===== config.mk =====
export PLATFORM = asap7
export DESIGN_NAME = tetris_board
export DESIGN_NICKNAME = d
export VERILOG_FILES = /design/src/rtl/tetris_board.sv
export SDC_FILE = /design/constraint.sdc
export NUM_CORES = 1
export LEC_CHECK = 0
export ABC_AREA = 0
export BUFFER_PORTS_ARGS = -buffer_cell BUFx2_ASAP7_75t_R
export CORE_MARGIN = 1.2
export CORE_UTILIZATION = 35
export CORNER = TC
export CTS_BUF_LIST = BUFx8_ASAP7_75t_R
export DETAILED_ROUTE_END_ITERATION = 8
export PLACE_DENSITY = 0.57
export SLEW_MARGIN = 20
export SYNTH_ARGS = -nofsm -noshare
export SYNTH_HDL_FRONTEND = slang
export SYNTH_SLANG_ARGS = --single-unit

===== constraint.sdc =====
# times in ps, capacitances in fF
create_clock -name Clk -period 523 [get_ports Clk]
set_input_delay 26.15 -clock Clk [delete_from_list [all_inputs] [get_ports Clk]]
set_output_delay 26.15 -clock Clk [all_outputs]
set_load 5 [all_outputs]

===== src/rtl/tetris_board.sv =====
// Tetris board-state engine: owns the settled-cell grid, moves a 2x2 falling piece,
// locks it on landing, clears full rows and counts them. arr feeds the VGA renderer.
module tetris_board #(
  parameter int COLS       = 10,
  parameter int ROWS       = 12,
  parameter int DROP_TICKS = 50_000_000
) (
  input  logic                      Clk,
  input  logic                      Reset_n,
  input  logic                      start,
  input  logic                      btn_left,
  input  logic                      btn_right,
  input  logic                      btn_down,
  output logic [COLS-1:0][ROWS-1:0] arr,
  output logic [7:0]                score,
  output logic                      game_over
);
  localparam int PCW = (COLS > 2) ? $clog2(COLS) : 1;
  localparam int PRW = (ROWS > 2) ? $clog2(ROWS) : 1;
  localparam int CW  = (DROP_TICKS > 1) ? $clog2(DROP_TICKS) : 1;
  localparam int SC  = 4;
  localparam logic [PCW-1:0] SPAWN_C = PCW'(SC);
  localparam logic [PCW-1:0] C_MAX   = PCW'(COLS-2);
  localparam logic [PRW-1:0] R_MAX   = PRW'(ROWS-2);
  localparam logic [PRW-1:0] R_LAST  = PRW'(ROWS-1);
  localparam logic [CW-1:0]  TICK    = CW'(DROP_TICKS-1);

  typedef enum logic [2:0] {
    S_IDLE, S_SPAWN, S_FALL, S_LOCK, S_SCAN, S_SHIFT, S_OVER
  } state_e;

  state_e                    state_q;
  logic [COLS-1:0][ROWS-1:0] board_q, piece, board_shift, arr_q;
  logic [PCW-1:0]            pc_q, pc_p1, pc_p2, pc_m1;
  logic [PRW-1:0]            pr_q, pr_p1, pr_p2, sr_q;
  logic [CW-1:0]             cnt_q;
  logic [7:0]                score_q, score_out_q;
  logic                      game_over_q;
  logic                      tick, can_down, can_left, can_right, spawn_hit, row_full;

  // Neighbour reads use wrapped indices; every such read is masked by its edge guard.
  always_comb begin
    pc_p1     = pc_q + 1'b1;
    pc_p2     = pc_q + PCW'(2);
    pc_m1     = pc_q - 1'b1;
    pr_p1     = pr_q + 1'b1;
    pr_p2     = pr_q + PRW'(2);
    tick      = (cnt_q == TICK);
    can_down  = (pr_q != R_MAX) && !board_q[pc_q][pr_p2] && !board_q[pc_p1][pr_p2];
    can_left  = (pc_q != '0)    && !board_q[pc_m1][pr_q] && !board_q[pc_m1][pr_p1];
    can_right = (pc_q != C_MAX) && !board_q[pc_p2][pr_q] && !board_q[pc_p2][pr_p1];
    spawn_hit = board_q[SC][0] | board_q[SC+1][0] | board_q[SC][1] | board_q[SC+1][1];
  end

  always_comb begin
    piece                = '0;
    piece[pc_q][pr_q]    = 1'b1;
    piece[pc_p1][pr_q]   = 1'b1;
    piece[pc_q][pr_p1]   = 1'b1;
    piece[pc_p1][pr_p1]  = 1'b1;
  end

  // Row sr collapses: everything at or above sr moves down one, row 0 empties.
  always_comb begin
    row_full    = 1'b1;
    board_shift = board_q;
    for (int c = 0; c < COLS; c++) begin
      row_full = row_full & board_q[c][sr_q];
      for (int r = 1; r < ROWS; r++)
        if (PRW'(r) <= sr_q) board_shift[c][r] = board_q[c][r-1];
      board_shift[c][0] = 1'b0;
    end
  end

  always_ff @(posedge Clk or negedge Reset_n) begin
    if (!Reset_n) begin
      state_q     <= S_IDLE;
      board_q     <= '0;
      pc_q        <= '0;
      pr_q        <= '0;
      sr_q        <= '0;
      cnt_q       <= '0;
      score_q     <= '0;
      arr_q       <= '0;
      score_out_q <= '0;
      game_over_q <= 1'b0;
    end else begin
      arr_q       <= (state_q == S_FALL) ? (board_q | piece) : board_q;
      score_out_q <= score_q;
      game_over_q <= (state_q == S_OVER);
      case (state_q)
        S_IDLE: if (start) state_q <= S_SPAWN;
        S_SPAWN: begin
          pc_q    <= SPAWN_C;
          pr_q    <= '0;
          cnt_q   <= '0;
          state_q <= spawn_hit ? S_OVER : S_FALL;
        end
        S_FALL: begin
          cnt_q <= cnt_q + 1'b1;
          if (tick || btn_down) begin
            if (can_down) begin
              pr_q  <= pr_p1;
              cnt_q <= '0;
            end else begin
              state_q <= S_LOCK;
            end
          end else if (btn_left) begin
            if (can_left) pc_q <= pc_m1;
          end else if (btn_right) begin
            if (can_right) pc_q <= pc_p1;
          end
        end
        S_LOCK: begin
          board_q <= board_q | piece;
          sr_q    <= R_LAST;
          state_q <= S_SCAN;
        end
        S_SCAN: begin
          if (row_full)          state_q <= S_SHIFT;
          else if (sr_q == '0)   state_q <= S_SPAWN;
          else                   sr_q    <= sr_q - 1'b1;
        end
        S_SHIFT: begin
          board_q <= board_shift;
          if (score_q != 8'hFF) score_q <= score_q + 1'b1;
          state_q <= S_SCAN;
        end
        S_OVER: begin
          if (start) begin
            board_q <= '0;
            score_q <= '0;
            state_q <= S_SPAWN;
          end
        end
        default: state_q <= S_IDLE;
      endcase
    end
  end

  assign arr       = arr_q;
  assign score     = score_out_q;
  assign game_over = game_over_q;
endmodule


===== asap7_excerpts/config.mk =====
# Some lines of asap7/config.mk
# A value set with ?= is a default, which the design's own settings replace.
export DONT_USE_CELLS          = *x1p*_ASAP7* *xp*_ASAP7*
export DONT_USE_CELLS          += SDF* ICG*
export IO_PLACER_H             ?= M4
export IO_PLACER_V             ?= M5
export PLACE_DENSITY ?= 0.60
export MIN_ROUTING_LAYER       ?= M2
export MIN_CLK_ROUTING_LAYER   ?= M4
export MAX_ROUTING_LAYER       ?= M7

===== asap7_excerpts/tech.lef =====
# Some lines of asap7/lef/asap7_tech_1x_201209.lef
LAYER M2
  TYPE ROUTING ;
  DIRECTION HORIZONTAL ;
  WIDTH 0.018 ;
  PITCH 0.045 0.036 ;
END M2
LAYER M3
  TYPE ROUTING ;
  DIRECTION VERTICAL ;
  PITCH 0.036 ;
  WIDTH 0.018 ;
END M3
LAYER M4
  TYPE ROUTING ;
  DIRECTION HORIZONTAL ;
  PITCH 0.048 ;
  WIDTH 0.024 ;
END M4
LAYER M5
  TYPE ROUTING ;
  DIRECTION VERTICAL ;
  PITCH 0.048 ;
  WIDTH 0.024 ;
END M5
LAYER M6
  TYPE ROUTING ;
  DIRECTION HORIZONTAL ;
  PITCH 0.064 ;
  WIDTH 0.032 ;
END M6
LAYER M7
  TYPE ROUTING ;
  DIRECTION VERTICAL ;
  PITCH 0.064 ;
  WIDTH 0.032 ;
  TYPE ROUTING ;
  DIRECTION VERTICAL ;
END M7
# Some lines of asap7/lef/asap7sc7p5t_28_R_1x_220121a.lef
SITE asap7sc7p5t
  CLASS CORE ;
  SIZE 0.054 BY 0.270 ;
END asap7sc7p5t

===== asap7_excerpts/setRC.tcl =====
# Some lines of asap7/setRC.tcl
# Resistance in kohm and capacitance in fF, per um of wire. Final timing uses extracted values instead.
set_layer_rc -layer M2 -resistance 4.62311E-02 -capacitance 1.84542E-01
set_layer_rc -layer M3 -resistance 3.63251E-02 -capacitance 1.53955E-01
set_layer_rc -layer M4 -resistance 2.03083E-02 -capacitance 1.89434E-01
set_layer_rc -layer M5 -resistance 1.93005E-02 -capacitance 1.71593E-01
set_layer_rc -layer M6 -resistance 1.18619E-02 -capacitance 1.76146E-01
set_layer_rc -layer M7 -resistance 1.25311E-02 -capacitance 1.47030E-01
set_wire_rc -signal -resistance 3.23151E-02 -capacitance 1.73323E-01
set_wire_rc -clock -resistance 5.13971E-02 -capacitance 1.44549E-01

===== asap7_excerpts/cells.lib =====
/* Excerpt of the cell library that the flow read, with its values unchanged. It holds, for a
   selection of cell families, the type with the most instances after synthesis of the first run. It
   also covers part of the worst setup path after layout of the first run. Delay tables are given
   for some arcs of that path, cut to the rows and columns near its slews and loads. Where several
   tables fit an arc's edges, the slowest sets its delay; tables that set no delay on this path are
   left out. The other tables are samples, cut to their first index points. All files have the units
   and conditions of the first. Everything else is left out. */
/* asap7/lib/NLDM/asap7sc7p5t_INVBUF_RVT_TT_nldm_220122.lib.gz */
library (asap7sc7p5t_INVBUF_RVT_TT_nldm_211120) {
  delay_model : table_lookup;
  capacitive_load_unit (1,ff);
  leakage_power_unit : "1pW";
  time_unit : "1ps";
  voltage_unit : "1V";
  input_threshold_pct_fall : 50;
  input_threshold_pct_rise : 50;
  nom_temperature : 25;
  nom_voltage : 0.7;
  output_threshold_pct_fall : 50;
  output_threshold_pct_rise : 50;
  slew_lower_threshold_pct_fall : 10;
  slew_lower_threshold_pct_rise : 10;
  slew_upper_threshold_pct_fall : 90;
  slew_upper_threshold_pct_rise : 90;
  operating_conditions (PVT_0P7V_25C) {
    process : 1;
    temperature : 25;
    voltage : 0.7;
  }
  lu_table_template (delay_template_7x7_x1) {
    variable_1 : input_net_transition;
    variable_2 : total_output_net_capacitance;
  }
  cell (BUFx2_ASAP7_75t_R) {
    area : 0.0729;
    leakage_power () {
      value : 136.426;
    }
    pin (Y) {
      direction : output;
      function : "A";
    }
    pin (A) {
      direction : input;
      capacitance : 0.534279;
      rise_capacitance : 0.534279;
      fall_capacitance : 0.53423;
    }
  }
  cell (BUFx6f_ASAP7_75t_R) {
    area : 0.1458;
    pin (Y) {
      direction : output;
      function : "A";
      timing () {
        related_pin : "A";
        timing_sense : positive_unate;
        timing_type : combinational;
        cell_fall (delay_template_7x7_x1) {
          index_1 ("20, 40, 80");
          index_2 ("5.76, 11.52");
          values ( \
            "23.4789, 27.2467", \
            "29.6023, 33.501", \
            "38.1133, 42.1747" \
          );
        }
      }
    }
    pin (A) {
      direction : input;
      capacitance : 1.20287;
      rise_capacitance : 1.20169;
      fall_capacitance : 1.20287;
    }
  }
  cell (INVx1_ASAP7_75t_R) {
    area : 0.04374;
    leakage_power () {
      value : 51.1588;
    }
    pin (Y) {
      direction : output;
      function : "!A";
    }
    pin (A) {
      direction : input;
      capacitance : 0.619928;
      rise_capacitance : 0.619928;
      fall_capacitance : 0.619647;
    }
  }
  cell (INVx2_ASAP7_75t_R) {
    area : 0.05832;
    pin (Y) {
      direction : output;
      function : "!A";
      timing () {
        related_pin : "A";
        timing_sense : negative_unate;
        timing_type : combinational;
        cell_fall (delay_template_7x7_x1) {
          index_1 ("10, 20, 40");
          index_2 ("2.88, 5.76");
          values ( \
            "9.83937, 14.5092", \
            "12.9774, 18.1067", \
            "17.2747, 24.2315" \
          );
        }
      }
    }
    pin (A) {
      direction : input;
      capacitance : 1.19281;
      rise_capacitance : 1.19281;
      fall_capacitance : 1.19161;
    }
  }
}
/* asap7/lib/NLDM/asap7sc7p5t_OA_RVT_TT_nldm_211120.lib.gz */
library (asap7sc7p5t_OA_RVT_TT_nldm_211120) {
  lu_table_template (delay_template_7x7_x1) {
    variable_1 : input_net_transition;
    variable_2 : total_output_net_capacitance;
  }
  power_lut_template (power_template_7x7_x1) {
    variable_1 : input_transition_time;
    variable_2 : total_output_net_capacitance;
  }
  cell (OA211x2_ASAP7_75t_R) {
    area : 0.11664;
    pin (Y) {
      direction : output;
      function : "(A1 * B * C) + (A2 * B * C)";
      timing () {
        related_pin : "C";
        timing_sense : positive_unate;
        timing_type : combinational;
        when : "(A1 * A2 * B)";
        cell_fall (delay_template_7x7_x1) {
          index_1 ("80, 160");
          index_2 ("1.44, 2.88, 5.76");
          values ( \
            "64.0913, 68.2256, 74.6866", \
            "86.499, 91.0953, 98.195" \
          );
        }
      }
    }
    pin (A1) {
      direction : input;
      capacitance : 0.488092;
      rise_capacitance : 0.483123;
      fall_capacitance : 0.488092;
    }
    pin (A2) {
      direction : input;
      capacitance : 0.516908;
      rise_capacitance : 0.516651;
      fall_capacitance : 0.516908;
    }
    pin (B) {
      direction : input;
      capacitance : 0.393812;
      rise_capacitance : 0.393812;
      fall_capacitance : 0.387549;
    }
    pin (C) {
      direction : input;
      capacitance : 0.404454;
      rise_capacitance : 0.404454;
      fall_capacitance : 0.395856;
    }
  }
  cell (OAI21x1_ASAP7_75t_R) {
    area : 0.11664;
    leakage_power () {
      value : 140.085;
    }
    pin (Y) {
      direction : output;
      function : "(!A1 * !A2) + (!B)";
      internal_power () {
        related_pin : "B";
        when : "(!A1 * A2)";
        rise_power (power_template_7x7_x1) {
          index_1 ("5, 10");
          index_2 ("0.72, 1.44");
          values ( \
            "0.340016, 0.343668", \
            "0.330112, 0.336726" \
          );
        }
      }
    }
    pin (A1) {
      direction : input;
      capacitance : 1.1124;
      rise_capacitance : 1.1124;
      fall_capacitance : 1.09705;
    }
    pin (A2) {
      direction : input;
      capacitance : 0.952497;
      rise_capacitance : 0.952497;
      fall_capacitance : 0.952422;
    }
    pin (B) {
      direction : input;
      capacitance : 1.25069;
      rise_capacitance : 1.24855;
      fall_capacitance : 1.25069;
    }
  }
}
/* asap7/lib/NLDM/asap7sc7p5t_SEQ_RVT_TT_nldm_220123.lib */
library (asap7sc7p5t_SEQ_RVT_TT_nldm_220123) {
  power_lut_template (passive_power_template_7x1) {
    variable_1 : input_transition_time;
  }
  cell (DFFASRHQNx1_ASAP7_75t_R) {
    area : 0.37908;
    leakage_power () {
      value : 288.555;
    }
    pin (QN) {
      direction : output;
      function : "IQN";
    }
    pin (CLK) {
      direction : input;
      capacitance : 0.462899;
      rise_capacitance : 0.462899;
      fall_capacitance : 0.461096;
      internal_power () {
        when : "(!D * !RESETN * !SETN * !QN)";
        rise_power (passive_power_template_7x1) {
          index_1 ("5, 10, 20");
          values ( \
            "0.267014, 0.264108, 0.259228" \
          );
        }
      }
    }
    pin (D) {
      direction : input;
      capacitance : 0.561679;
      rise_capacitance : 0.561679;
      fall_capacitance : 0.558755;
    }
    pin (RESETN) {
      direction : input;
      capacitance : 0.73979;
      rise_capacitance : 0.73979;
      fall_capacitance : 0.737324;
    }
    pin (SETN) {
      direction : input;
      capacitance : 1.07945;
      rise_capacitance : 1.07724;
      fall_capacitance : 1.07945;
    }
    ff (IQN,IQNN) {
      clear : "!SETN";
      clocked_on : "CLK";
      next_state : "!D";
      preset : "!RESETN";
    }
  }
}
/* asap7/lib/NLDM/asap7sc7p5t_SIMPLE_RVT_TT_nldm_211120.lib.gz */
library (asap7sc7p5t_SIMPLE_RVT_TT_nldm_211120) {
  lu_table_template (delay_template_7x7_x1) {
    variable_1 : input_net_transition;
    variable_2 : total_output_net_capacitance;
  }
  cell (OR5x2_ASAP7_75t_R) {
    area : 0.13122;
    pin (Y) {
      direction : output;
      function : "(A) + (B) + (C) + (D) + (E)";
      timing () {
        related_pin : "B";
        timing_sense : positive_unate;
        timing_type : combinational;
        cell_fall (delay_template_7x7_x1) {
          index_1 ("10, 20, 40");
          index_2 ("2.88, 5.76, 11.52, 23.04");
          values ( \
            "56.835, 64.9469, 77.9017, 99.6394", \
            "58.9622, 67.0992, 80.049, 101.78", \
            "63.3249, 71.4691, 84.4202, 106.149" \
          );
        }
      }
    }
    pin (A) {
      direction : input;
      capacitance : 0.517105;
      rise_capacitance : 0.517105;
      fall_capacitance : 0.514961;
    }
    pin (B) {
      direction : input;
      capacitance : 0.469478;
      rise_capacitance : 0.457891;
      fall_capacitance : 0.469478;
    }
    pin (C) {
      direction : input;
      capacitance : 0.467634;
      rise_capacitance : 0.455843;
      fall_capacitance : 0.467634;
    }
    pin (D) {
      direction : input;
      capacitance : 0.469152;
      rise_capacitance : 0.456559;
      fall_capacitance : 0.469152;
    }
    pin (E) {
      direction : input;
      capacitance : 0.506193;
      rise_capacitance : 0.492703;
      fall_capacitance : 0.506193;
    }
  }
}

# Yosys cells after proc, flatten, opt, wreduce, memory -nomap -nowiden
# Index checks and enable logic that the tools add are counted.
[word_totals]
register_bits = 298
in_bits = 6
out_inout_bits = 129
[op_classes]
n_addsub = 8
order_cmp = 23
n_eq_ne = 34
n_mux = 190
bitwise_logic = 16
reduce_logical = 43
[op_table]
columns = ["op", "n"]
rows = [
  ["120-bit bitwise OR", 4],
  ["120-bit one-hot mux with 3 select lines", 1],
  ["120-bit two-way mux", 2],
  ["12-bit binary-select mux with 4-bit select", 4],
  ["12-bit demux with 4-bit select", 4],
  ["1-bit two-way mux", 128],
  ["12-bit two-way mux", 8],
  ["1-bit binary-select mux with 4-bit select", 16],
  ["26-bit two-way mux", 2],
  ["26-bit one-hot mux with 2 select lines", 1],
  ["3-bit AND reduction", 14],
  ["4-bit by 5-bit less-than comparator with 1-bit output (second input constant)", 8],
  ["4-bit two-way mux", 9],
  ["2-bit inequality test (second input constant)", 18],
  ["26-bit by 1-bit adder with 26-bit output (second input constant)", 1],
  ["26-bit equality test (second input constant)", 1],
  ["4-bit one-hot mux with 2 select lines", 3],
  ["3-bit two-way mux", 6],
  ["4-bit by 1-bit greater-or-equal comparator with 1-bit output (second input constant)", 4],
  ["3-bit by 4-bit <= comparator with 1-bit output (first input constant)", 4],
  ["4-bit <= comparator (first input constant)", 4],
  ["8-bit two-way mux", 2],
  ["8-bit one-hot mux with 2 select lines", 1],
  ["3-bit one-hot mux with 5 select lines", 1],
  ["other kinds (28)", 68],
]

# Longest topological paths before layout
# Gate-level depths: netlist of the first run.
[depth]
depth_word = 13
mapped_depth = 15

# Worst setup path before layout of the first run
# OpenSTA, ideal clock, no wires.
[synth_timing]
path_kind = "reg-to-reg"
start = "reg pc_q[0]"
end = "reg pc_q[2]"
setup_ps = 27.6
arrival_ps = 451.2
required_ps = 495.4
slack_ps = 44.1
path_stages_with_launch = 14
cell_sequence = "DFFASRHQNx1 -> BUFx6f -> BUFx12f -> BUFx4f -> AND3x1 -> XNOR2x2 -> AND2x2 -> AO32x1 -> AO221x1 -> AO221x1 -> OR5x1 -> OR3x1 -> AO32x1 -> AOI22x1"
[synth_via]
elab_chain_len = 10
elab_cells_between_ends = 34
classes_between = "3 x add/sub; 3 x eq/ne; 18 x mux; 10 x reduce/logical"
[synth_rtl]
columns = ["item", "line_no", "rtl"]
rows = [
  ["start, declared", "34", "logic [PCW-1:0] pc_q, pc_p1, pc_p2, pc_m1;"],
  ["start signal, assigned", "109", "if (can_left) pc_q <= pc_m1;"],
  ["start signal, assigned", "111", "if (can_right) pc_q <= pc_p1;"],
  ["4-bit by 1-bit subtractor with 4-bit output / 4-bit by 2-bit adder with 4-bit output (equally long branches)", "45, 44", ""],
  ["12-bit binary-select mux with 4-bit select, on equally long branches", "50, 51", ""],
  ["12-bit two-way mux, on equally long branches", "50, 51", ""],
  ["1-bit binary-select mux with 4-bit select, on equally long branches", "50, 51", ""],
  ["1-bit two-way mux, on equally long branches", "50, 51", ""],
  ["1-bit zero test, on equally long branches", "50, 51", ""],
  ["1-bit logical AND, on equally long branches (2 in series)", "50, 51", ""],
  ["3-bit inequality test (no line)", "-", ""],
  ["5-bit AND reduction (no line)", "-", ""],
]
# Several ways; a longest one is shown, not always the timed one. The select of a mux whose other input is x is not followed.
# A chain may end at the register's enable or synchronous reset.

# Worst setup path after layout of the first run
[layout_timing]
start = "reg pc_q[1]"
end = "reg state_q[2]"
[layout_via]
elab_chain_len = 9
elab_cells_between_ends = 15
classes_between = "1 x add/sub; 1 x eq/ne; 8 x mux; 5 x reduce/logical"
[layout_rtl]
columns = ["item", "line_no", "rtl"]
rows = [
  ["4-bit by 1-bit adder with 4-bit output / 12-bit binary-select mux with 4-bit select (equally long branches)", "43, 49", ""],
  ["12-bit binary-select mux with 4-bit select / 12-bit two-way mux (equally long branches)", "49", "can_down = (pr_q != R_MAX) && !board_q[pc_q][pr_p2] && !board_q[pc_p1][pr_p2];"],
  ["12-bit two-way mux (not written as such) / 1-bit binary-select mux with 4-bit select (equally long branches)", "49", ""],
  ["1-bit binary-select mux with 4-bit select / 1-bit two-way mux (equally long branches)", "49", ""],
  ["1-bit two-way mux (not written as such) / 1-bit zero test (equally long branches)", "49", ""],
  ["1-bit zero test / 1-bit logical AND (equally long branches)", "49", ""],
  ["1-bit logical AND (*)", "49", ""],
  ["2-bit inequality test (no line) (*)", "-", ""],
  ["4-bit AND reduction (no line) (*)", "-", ""],
  ["end signal, assigned", "97", "state_q <= spawn_hit ? S_OVER : S_FALL;"],
  ["end, declared", "32", "state_e state_q;"],
]
# Mark *: on every way between the ends. The rest lies on a longest branch, timed or not. The select of a mux whose other input is x is not followed.

# The excerpt's cells in the synthesized netlist of the first run
[synth_cells_by_type]
columns = ["lib_cell", "n", "total_area_um2"]
rows = [
  ["DFFASRHQNx1", 298, 112.966],
  ["INVx1", 232, 10.148],
  ["BUFx2", 218, 15.892],
  ["OAI21x1", 138, 16.096],
  ["OA211x2", 111, 12.947],
  ["BUFx6f", 6, 0.875],
  ["INVx2", 1, 0.058],
  ["types not in the excerpt (40)", 1161, 126.759],
  ["all cells", 2165, 295.741],
]

# Worst setup path after layout of the first run, arc by arc
# Extracted parasitics: loads include the wires, and delays are computed at the effective capacitance, not at the whole load.
[layout_path_start]
path_kind = "reg-to-reg"
launch_clk_at_ps = 85.9
[layout_arcs]
columns = ["lib_cell", "arc", "edges", "input_wire_delay_ps", "input_slew_ps", "load_fF", "arc_delay_ps", "out_arrival_ps"]
rows = [
  ["DFFASRHQNx1", "CLK -> QN", "rise -> rise", 0.0, 15.1, 2.71, 67.3, 153.3],
  ["BUFx10", "A -> Y", "rise -> rise", 0.2, 38.1, 4.95, 29.9, 183.4],
  ["INVx2", "A -> Y", "rise -> fall", 1.3, 12.4, 3.86, 12.0, 196.7],
  ["BUFx12f", "A -> Y", "fall -> fall", 0.3, 16.1, 37.62, 22.8, 219.9],
  ["OA211x2", "C -> Y", "fall -> fall", 32.5, 103.4, 0.61, 68.2, 320.6],
  ["OR3x1", "B -> Y", "fall -> fall", 0.0, 15.0, 0.64, 29.4, 350.0],
  ["AO21x1", "A1 -> Y", "fall -> fall", 0.1, 12.7, 0.72, 22.0, 372.1],
  ["AO32x1", "A3 -> Y", "fall -> fall", 0.1, 10.1, 0.73, 31.3, 403.5],
  ["AO22x1", "A2 -> Y", "fall -> fall", 0.1, 11.8, 1.29, 28.9, 432.5],
  ["OA22x2", "B2 -> Y", "fall -> fall", 0.2, 15.7, 1.30, 28.9, 461.5],
  ["OR5x2", "B -> Y", "fall -> fall", 0.2, 11.5, 5.97, 65.0, 526.8],
  ["BUFx6f", "A -> Y", "fall -> fall", 0.9, 38.5, 7.47, 29.8, 557.5],
  ["NAND3x2", "A -> Y", "fall -> rise", 1.2, 15.4, 2.04, 14.8, 573.6],
  ["OA21x2", "A2 -> Y", "rise -> rise", 0.2, 27.7, 1.07, 26.2, 600.0],
]
[layout_path_end]
arrival_ps = 600.1
required_ps = 593.4
slack_ps = -6.7

==> reports/results.txt, run 1 <==
Synth Instances - 2165
layout cell share with drive strength beyond 1 - 0.3306
Worst slew margin - -0.04763
status - complete, but fails checks
vias per cell - 8.590
routed len/inst - 3.446 um
Pleak - 249.0 nW
Final Skew - 7.780 ps
HPWL Detailed - 6.628 mm
largest net degree at the start of global routing - 126
Internal - 2.477 mW
Synth cell types - 47
P&R area growth vs syn - 12.21%
FP Rows - 107
n_diodes - 0
CTS tree - done
VDD IR max - 0.004637 V
hold path cells - 5
worst setup path endpoint - state_q[2]
I/O Buffers - 134
Post-Route WL - 9.741 mm
Switching Fraction - 0.4851
M2 usage - 0.2524
Clock Tree Buf Depth - 3
I/O pins - 135
Post-synth ARST share - 1.000
main flop type after synthesis - DFFASRHQNx1
# clock sinks - 298
Layout Nets - 2537
failing checks - max-slew violations, negative setup slack
CTS HTree Levels - 2
Pwr Density - 14500 mW/mm2
full die area - 990.2 um2
Final Slew Violations - 20
highest clock rate - 1888 MHz
RSZ-0062 raised after global routing - yes
synth warn - 1
CP Launch Type - register
Hold Fails Final Rpt - 0
Synth Register Bits - 298
Post-Place Cells - 2728
Worst EP arrival - 600 ps
Design Power - 4.812 mW
clock slew seen by the registers of the worst setup and hold paths - 18 ps
remaining global-route overflow - 0
total track usage - 0.1119
Setup Crit Path Kind - register to register
GR peak layer - M2
Synth top area share - 0.3820
ANT nets after route - 0
CORE AREA - 837.8 um2
Setup crit start - pc_q[1]
Combinational Power Share - 0.608
Die Span X - 31.47 um
Via Count - 24290
FF-to-FF setup slack - -7 ps
global placement routability congestion - 0.6538
switching pwr - 2.335 mW
vias in the first global route - 20550
ranking of synthesized cells by area - DFFASRHQNx1, OAI21x1, BUFx2, OA22x2, OAI22x1
max cap viols - 0
Final Non-Filler Cells - 2827
worst setup margin - -6.681 ps
Clock Latency Late Sink - 89 ps
Pre-antenna DRT Iters - 5
hold crit path type - input port to register
DRC viols - 0
Setup crit end kind - register
R2R cell count - 13
sequential area share after synthesis - 0.3820
Layout Utilization - 0.3961
worst-margin pin slew - 335.2 ps
Root Buffer - BUFx8
Mapped Area - 295.7 um2
clock network power share - 0.122
crit path time final - 529.7 ps
GR Layer Usage M3 - 0.2246
first-pass GRT wire length - 13.53 mm
required time worst endpoint - 593 ps
fillers - 4138
Starting Density - 0.3530
sequential share of power - 0.269
Setup Viol. Count Final - 18
Synth area leader - DFFASRHQNx1
Crit Reg-Reg Endpoint - state_q[2]
crit path max fanout - 46
Initial DRC Count - 739
total CTS buffers - 40
Avg Cell Area, Syn - 0.1366 um2
M4 usage - 0.04899
reg2reg start - pc_q[1]
chip height - 31.47 um
Final Cycle Share - 1.013
Yosys cell counts, drive strengths merged, types with 2 or more instances:
cell and n:
OAI21 138, AO22 15, AO221 13, BUF 251, OAI22 101, OR5 21, AND2 83, AOI21 34
DFFASRHQN 298, AND3 74, NOR2 56, XOR2 4, OR3 90, NAND2 129, XNOR2 14, OA22 105
OR4 31, INV 234, AO21 102, AO211 2, AO32 32, AO222 6, OA21 115, AO31 2
AOI211 25, AO33 6, AOI22 6, AND4 15, OA31 3, OA211 111, NOR3 3, OR2 40
metal layers:
layer  up-vias  share of wire  routed length (um)
M1        8120              -                   -
M2       13650           0.34                3321
M3        2236           0.48                4670
M4         275           0.15                1460
M5           6          0.029                 281
M6           2        0.00031                   3
M7           -        0.00031                   3
per-stage QoR:
stage          TNS [ps]  hold WS (ps)  worst slack (ps)  cell area, um2
3_5_place_dp     -22.94         44.79            -5.752           317.8
4_1_cts               0         2.998             2.623           328.4
6_report         -57.18         12.03            -6.681           331.8
5_1_grt          -2.412         8.765            -2.412           331.8
2_1_floorplan         0         4.987             44.13           308.7
3_3_place_gp          0         44.57             1.405           317.8
how the worst min path moves through the flow:
stage          startpoint    endpoint  slack, ps
2_1_floorplan     Reset_n      arr[0]          5
3_3_place_gp        start  score_q[7]         45
3_5_place_dp        start  score_q[7]         45
4_1_cts           Reset_n    score[5]          3
5_1_grt          btn_left     pc_q[2]          9
6_report         btn_left     pc_q[2]         12
critical path: stages, from the launching register on:
cell and delay [ps]:
DFFASRHQNx1 67, BUFx10 30, INVx2 12, BUFx12f 23, OA211x2 68, OR3x1 29, AO21x1 22, AO32x1 31
AO22x1 29, OA22x2 29, OR5x2 65, BUFx6f 30, NAND3x2 15, OA21x2 26
registers in the layout, summed over array words and instances (netlist names):
name / flops
sr_q: 4
arr: 120
state_q: 3
pc_q: 4
cnt_q: 26
pr_q: 4
game_over: 1
board_q: 120
score: 8
score_q: 8
layout by cell type (no fill, tap or decap), drive strengths merged, types with 13 or more instances in the layout:
| cell type | count |
|---|---|
| AND4 | 15 |
| NOR2 | 56 |
| OAI21 | 138 |
| BUF | 323 |
| AO32 | 32 |
| AO22 | 15 |
| AND2 | 83 |
| OR3 | 90 |
| OR2 | 40 |
| OR4 | 31 |
| DFFASRHQN | 298 |
| OA21 | 115 |
| XNOR2 | 14 |
| OA22 | 105 |
| AO221 | 13 |
| AOI211 | 25 |
| AOI21 | 34 |
| TIEHI | 298 |
| OA211 | 111 |
| AND3 | 74 |
| OR5 | 21 |
| INV | 256 |
| NAND2 | 129 |
| AO21 | 105 |
| OAI22 | 101 |
area by class of cell:
class                   count  area [um2]  share of cell area
multi-input cells        1384       153.5              0.4626
flip-flops and latches    298       113.0              0.3404
repair buffers            275       24.45             0.07368
tie cells                 298       13.03             0.03928
inverters                 234       10.32             0.03111
clock buffers              48       8.398             0.02531
well taps                 268       7.815             0.02355
clock inverters            22       1.356            0.004086
logic make-up after synthesis:
family | after synthesis | share of synthesized area
compound gates | 819 | 0.3404
buf+inv | 485 | 0.1009
xor+xnor | 18 | 0.009811
other cells | 1 | 0.0001479
flops | 298 | 0.3820
simple gates | 544 | 0.1668
power by group through the flow:
stage / Clock (mW) / Sequential (mW) / Combinational (mW)
final: 0.588 / 1.30 / 2.93
after floorplan: 0 / 1.09 / 2.48
after global placement: 0 / 1.30 / 2.82
after CTS: 0.593 / 1.29 / 2.84
after global routing: 0.619 / 1.31 / 3.01
after detailed placement: 0 / 1.30 / 2.83
timing repair:
item	4_1_cts	5_1_grt
setup endpoints to repair	18	36
gates cloned	1	7
pin swaps	0	8
hold buffers	9	1
setup buffers	0	9
hold endpoints to repair	98	5
Power figures use the tool's default switching activity.
==> run 2: changes to the inputs <==
CORE_MARGIN = unset   (was 1.2)
SKIP_LAST_GASP = 1   (was unset)
==> run 2 against run 1 <==
The run ends with negative setup slack unresolved. Count of clock-buffer cells in the layout up 1. Cell count down 0.50%. Largest cell class unchanged. Via count down 0.94%. Clock power down 2%. Critical path depth down 2.
==> reports/results.txt, run 2 (synthesis gave the netlist of run 1 again) <==
chip height - 31.07 um (-1.3%)
required time worst endpoint - 584 ps (-10 ps)
most frequent cells in the layout - DFFASRHQNx1, TIEHIx1, INVx1
Clock Tree Buf Depth - 3 (unchanged)
R2R cell count - 11 (-2)
M2 usage - 0.2648 (+0.01244)
vias per cell - 8.552 (-0.45%)
Final Skew - 6.986 ps (-0.7943 ps)
n_diodes - 0 (unchanged)
dpl cell area - 318.5 um2 (+0.23%)
worst setup margin - -3.595 ps (+3.086 ps)
I/O pins - 135 (unchanged)
RSZ-0062 raised after global routing - no
Worst slew margin - 0.2173 (+0.2650)
Final Cycle Share - 1.007 (-0.005901)
status - complete, but fails checks
vias in the first global route - 20670 (+0.54%)
ANT nets after route - 0 (unchanged)
CP Launch Type - register
Critical Path Stages - 11 (-2)
Root Buffer - BUFx8
Final Slew Violations - 0 (-100%)
layout cell share with drive strength beyond 1 - 0.3253 (-0.005254)
Die Span X - 31.07 um (-1.3%)
# clock sinks - 298 (unchanged)
CORE AREA - 837.8 um2 (unchanged)
failing checks - negative setup slack
CTS tree - done
DRC viols - 0 (unchanged)
Pwr Density - 14620 mW/mm2 (+0.80%)
P&R area growth vs syn - 11.20%
GR peak layer - M2
Post-Route WL - 9.626 mm (-1.2%)
VDD IR max - 0.003626 V (-22%)
remaining global-route overflow - 0 (unchanged)
Pleak - 241.8 nW (-2.9%)
Buffers & Inverters on Critical Path - 1 (-3)
CP cell instances - BUFx8 -> AND2x2 -> AO21x1 -> AOI211x1 -> AO32x1 -> AO221x1 -> AO221x1 -> OR5x1 -> OR3x1 -> AO32x1 -> AOI22x1
Crit-path slowest cell - DFFASRHQNx1
M4 usage - 0.04675 (-0.002241)
FP Rows - 107 (unchanged)
GR Layer Usage M3 - 0.2335 (+0.008899)
FF-to-FF setup slack - -4 ps (+3 ps)
Layout Utilization - 0.3926 (-0.003551)
CTS HTree Levels - 2 (unchanged)
max cap viols - 0 (unchanged)
Via Count - 24060 (-0.94%)
largest stage delay on the critical path - 65 ps (-3 ps)
HPWL Detailed - 6.751 mm (+1.9%)
Starting Density - 0.3530 (unchanged)
highest clock rate - 1899 MHz (+0.59%)
dpl ws - 19.98 ps (+25.73 ps)
I/O Buffers - 134 (unchanged)
full die area - 965.2 um2 (-2.5%)
Hold Fails Final Rpt - 0 (unchanged)
Layout Nets - 2523 (-0.55%)
global placement routability congestion - 0.6376 (-2.5%)
largest net degree at the start of global routing - 104 (-17%)
worst-margin pin slew - 250.5 ps (-84.79 ps)
hold crit path type - input port to async pin
Clock Latency Late Sink - 87 ps (-2 ps)
Setup crit start - pc_q[0]
Worst path top cell family by delay - compound AO/OA/AOI/OAI gates
Crit Reg-Reg Endpoint - pc_q[2]
Worst EP arrival - 587 ps (-13 ps)
worst setup path endpoint - pc_q[2]
crit path max fanout - 103 (+120%)
reg2reg start - pc_q[0]
routed len/inst - 3.422 um (-0.69%)
total track usage - 0.1163 (+0.004365)
total CTS buffers - 39 (-2.5%)
Initial DRC Count - 748 (+1.2%)
first-pass GRT wire length - 13.57 mm (+0.29%)
Setup Viol. Count Final - 11 (-7)
design area - 328.9 um2 (-0.90%)
clock slew seen by the registers of the worst setup and hold paths - 18 ps (about the same)
Setup Crit Path Kind - register to register
Setup crit end kind - register
Pre-antenna DRT Iters - 4 (-1)
crit path time final - 526.6 ps (-3.086 ps)
[run 2: metrics by stage]
step	hold WS, ps	cells	TNS (ps)	power (mW)
finish	9.040	2813	-29.13	4.807
global route	8.439	2813	0	4.936
CTS	6.439	2813	0	4.764
detailed placement	34.83	2735	0	4.183
global placement	36.50	2735	0	4.173
floorplan	4.987	2462	0	3.568
[run 2: what timing repair did]
| item | in CTS | in global routing |
|---|---|---|
| hold buffers | 9 | 0 |
| setup endpoints to repair | 0 | 9 |
| setup buffers | 0 | 0 |
| endpoints found under the hold margin | 35 | 0 |
| resized for setup | 0 | 1 |
[run 2: per-layer routing]
layer	part of all wire	routed length, um
M2	0.35	3409
M3	0.48	4644
M4	0.13	1297
M5	0.029	275
M6	0	0
M7	0	0
[run 2: layout make-up]
| class | count | area, um2 |
|---|---|---|
| clock buffer | 49 | 8.573 |
| clock inverter | 20 | 1.064 |
| fill | 4164 | 508.9 |
| inverter | 234 | 10.29 |
| multi-input combinational | 1381 | 152.9 |
| sequential | 298 | 113.0 |
| tap | 268 | 7.815 |
| tie | 298 | 13.03 |
| timing repair buffer | 265 | 22.22 |
[run 2: worst min path at each step]
| stage | start | to | depth (start not counted) |
|---|---|---|---|
| after detailed placement | Reset_n | arr[13] | 1 |
| final | Reset_n | cnt_q[15] | 4 |
| after floorplan | Reset_n | arr[0] | 0 |
| after global routing | Reset_n | cnt_q[15] | 4 |
| after CTS | Reset_n | cnt_q[13] | 4 |
| after global placement | Reset_n | arr[13] | 1 |
[run 2: worst register-to-register path: cells and delay by family (launching register included)]
| kind | cells | stage delay (ps) |
|---|---|---|
| buf+inv | 1 | 55 |
| simple gates | 3 | 168 |
| flops | 1 | 65 |
| compound gates | 7 | 213 |
[run 2: where the power goes]
part	internal, mW	total, mW	switching (mW)
clock network	0.324	0.577	0.253
registers	0.954	1.30	0.351
logic	1.19	2.93	1.73
total	2.47	4.81	2.33
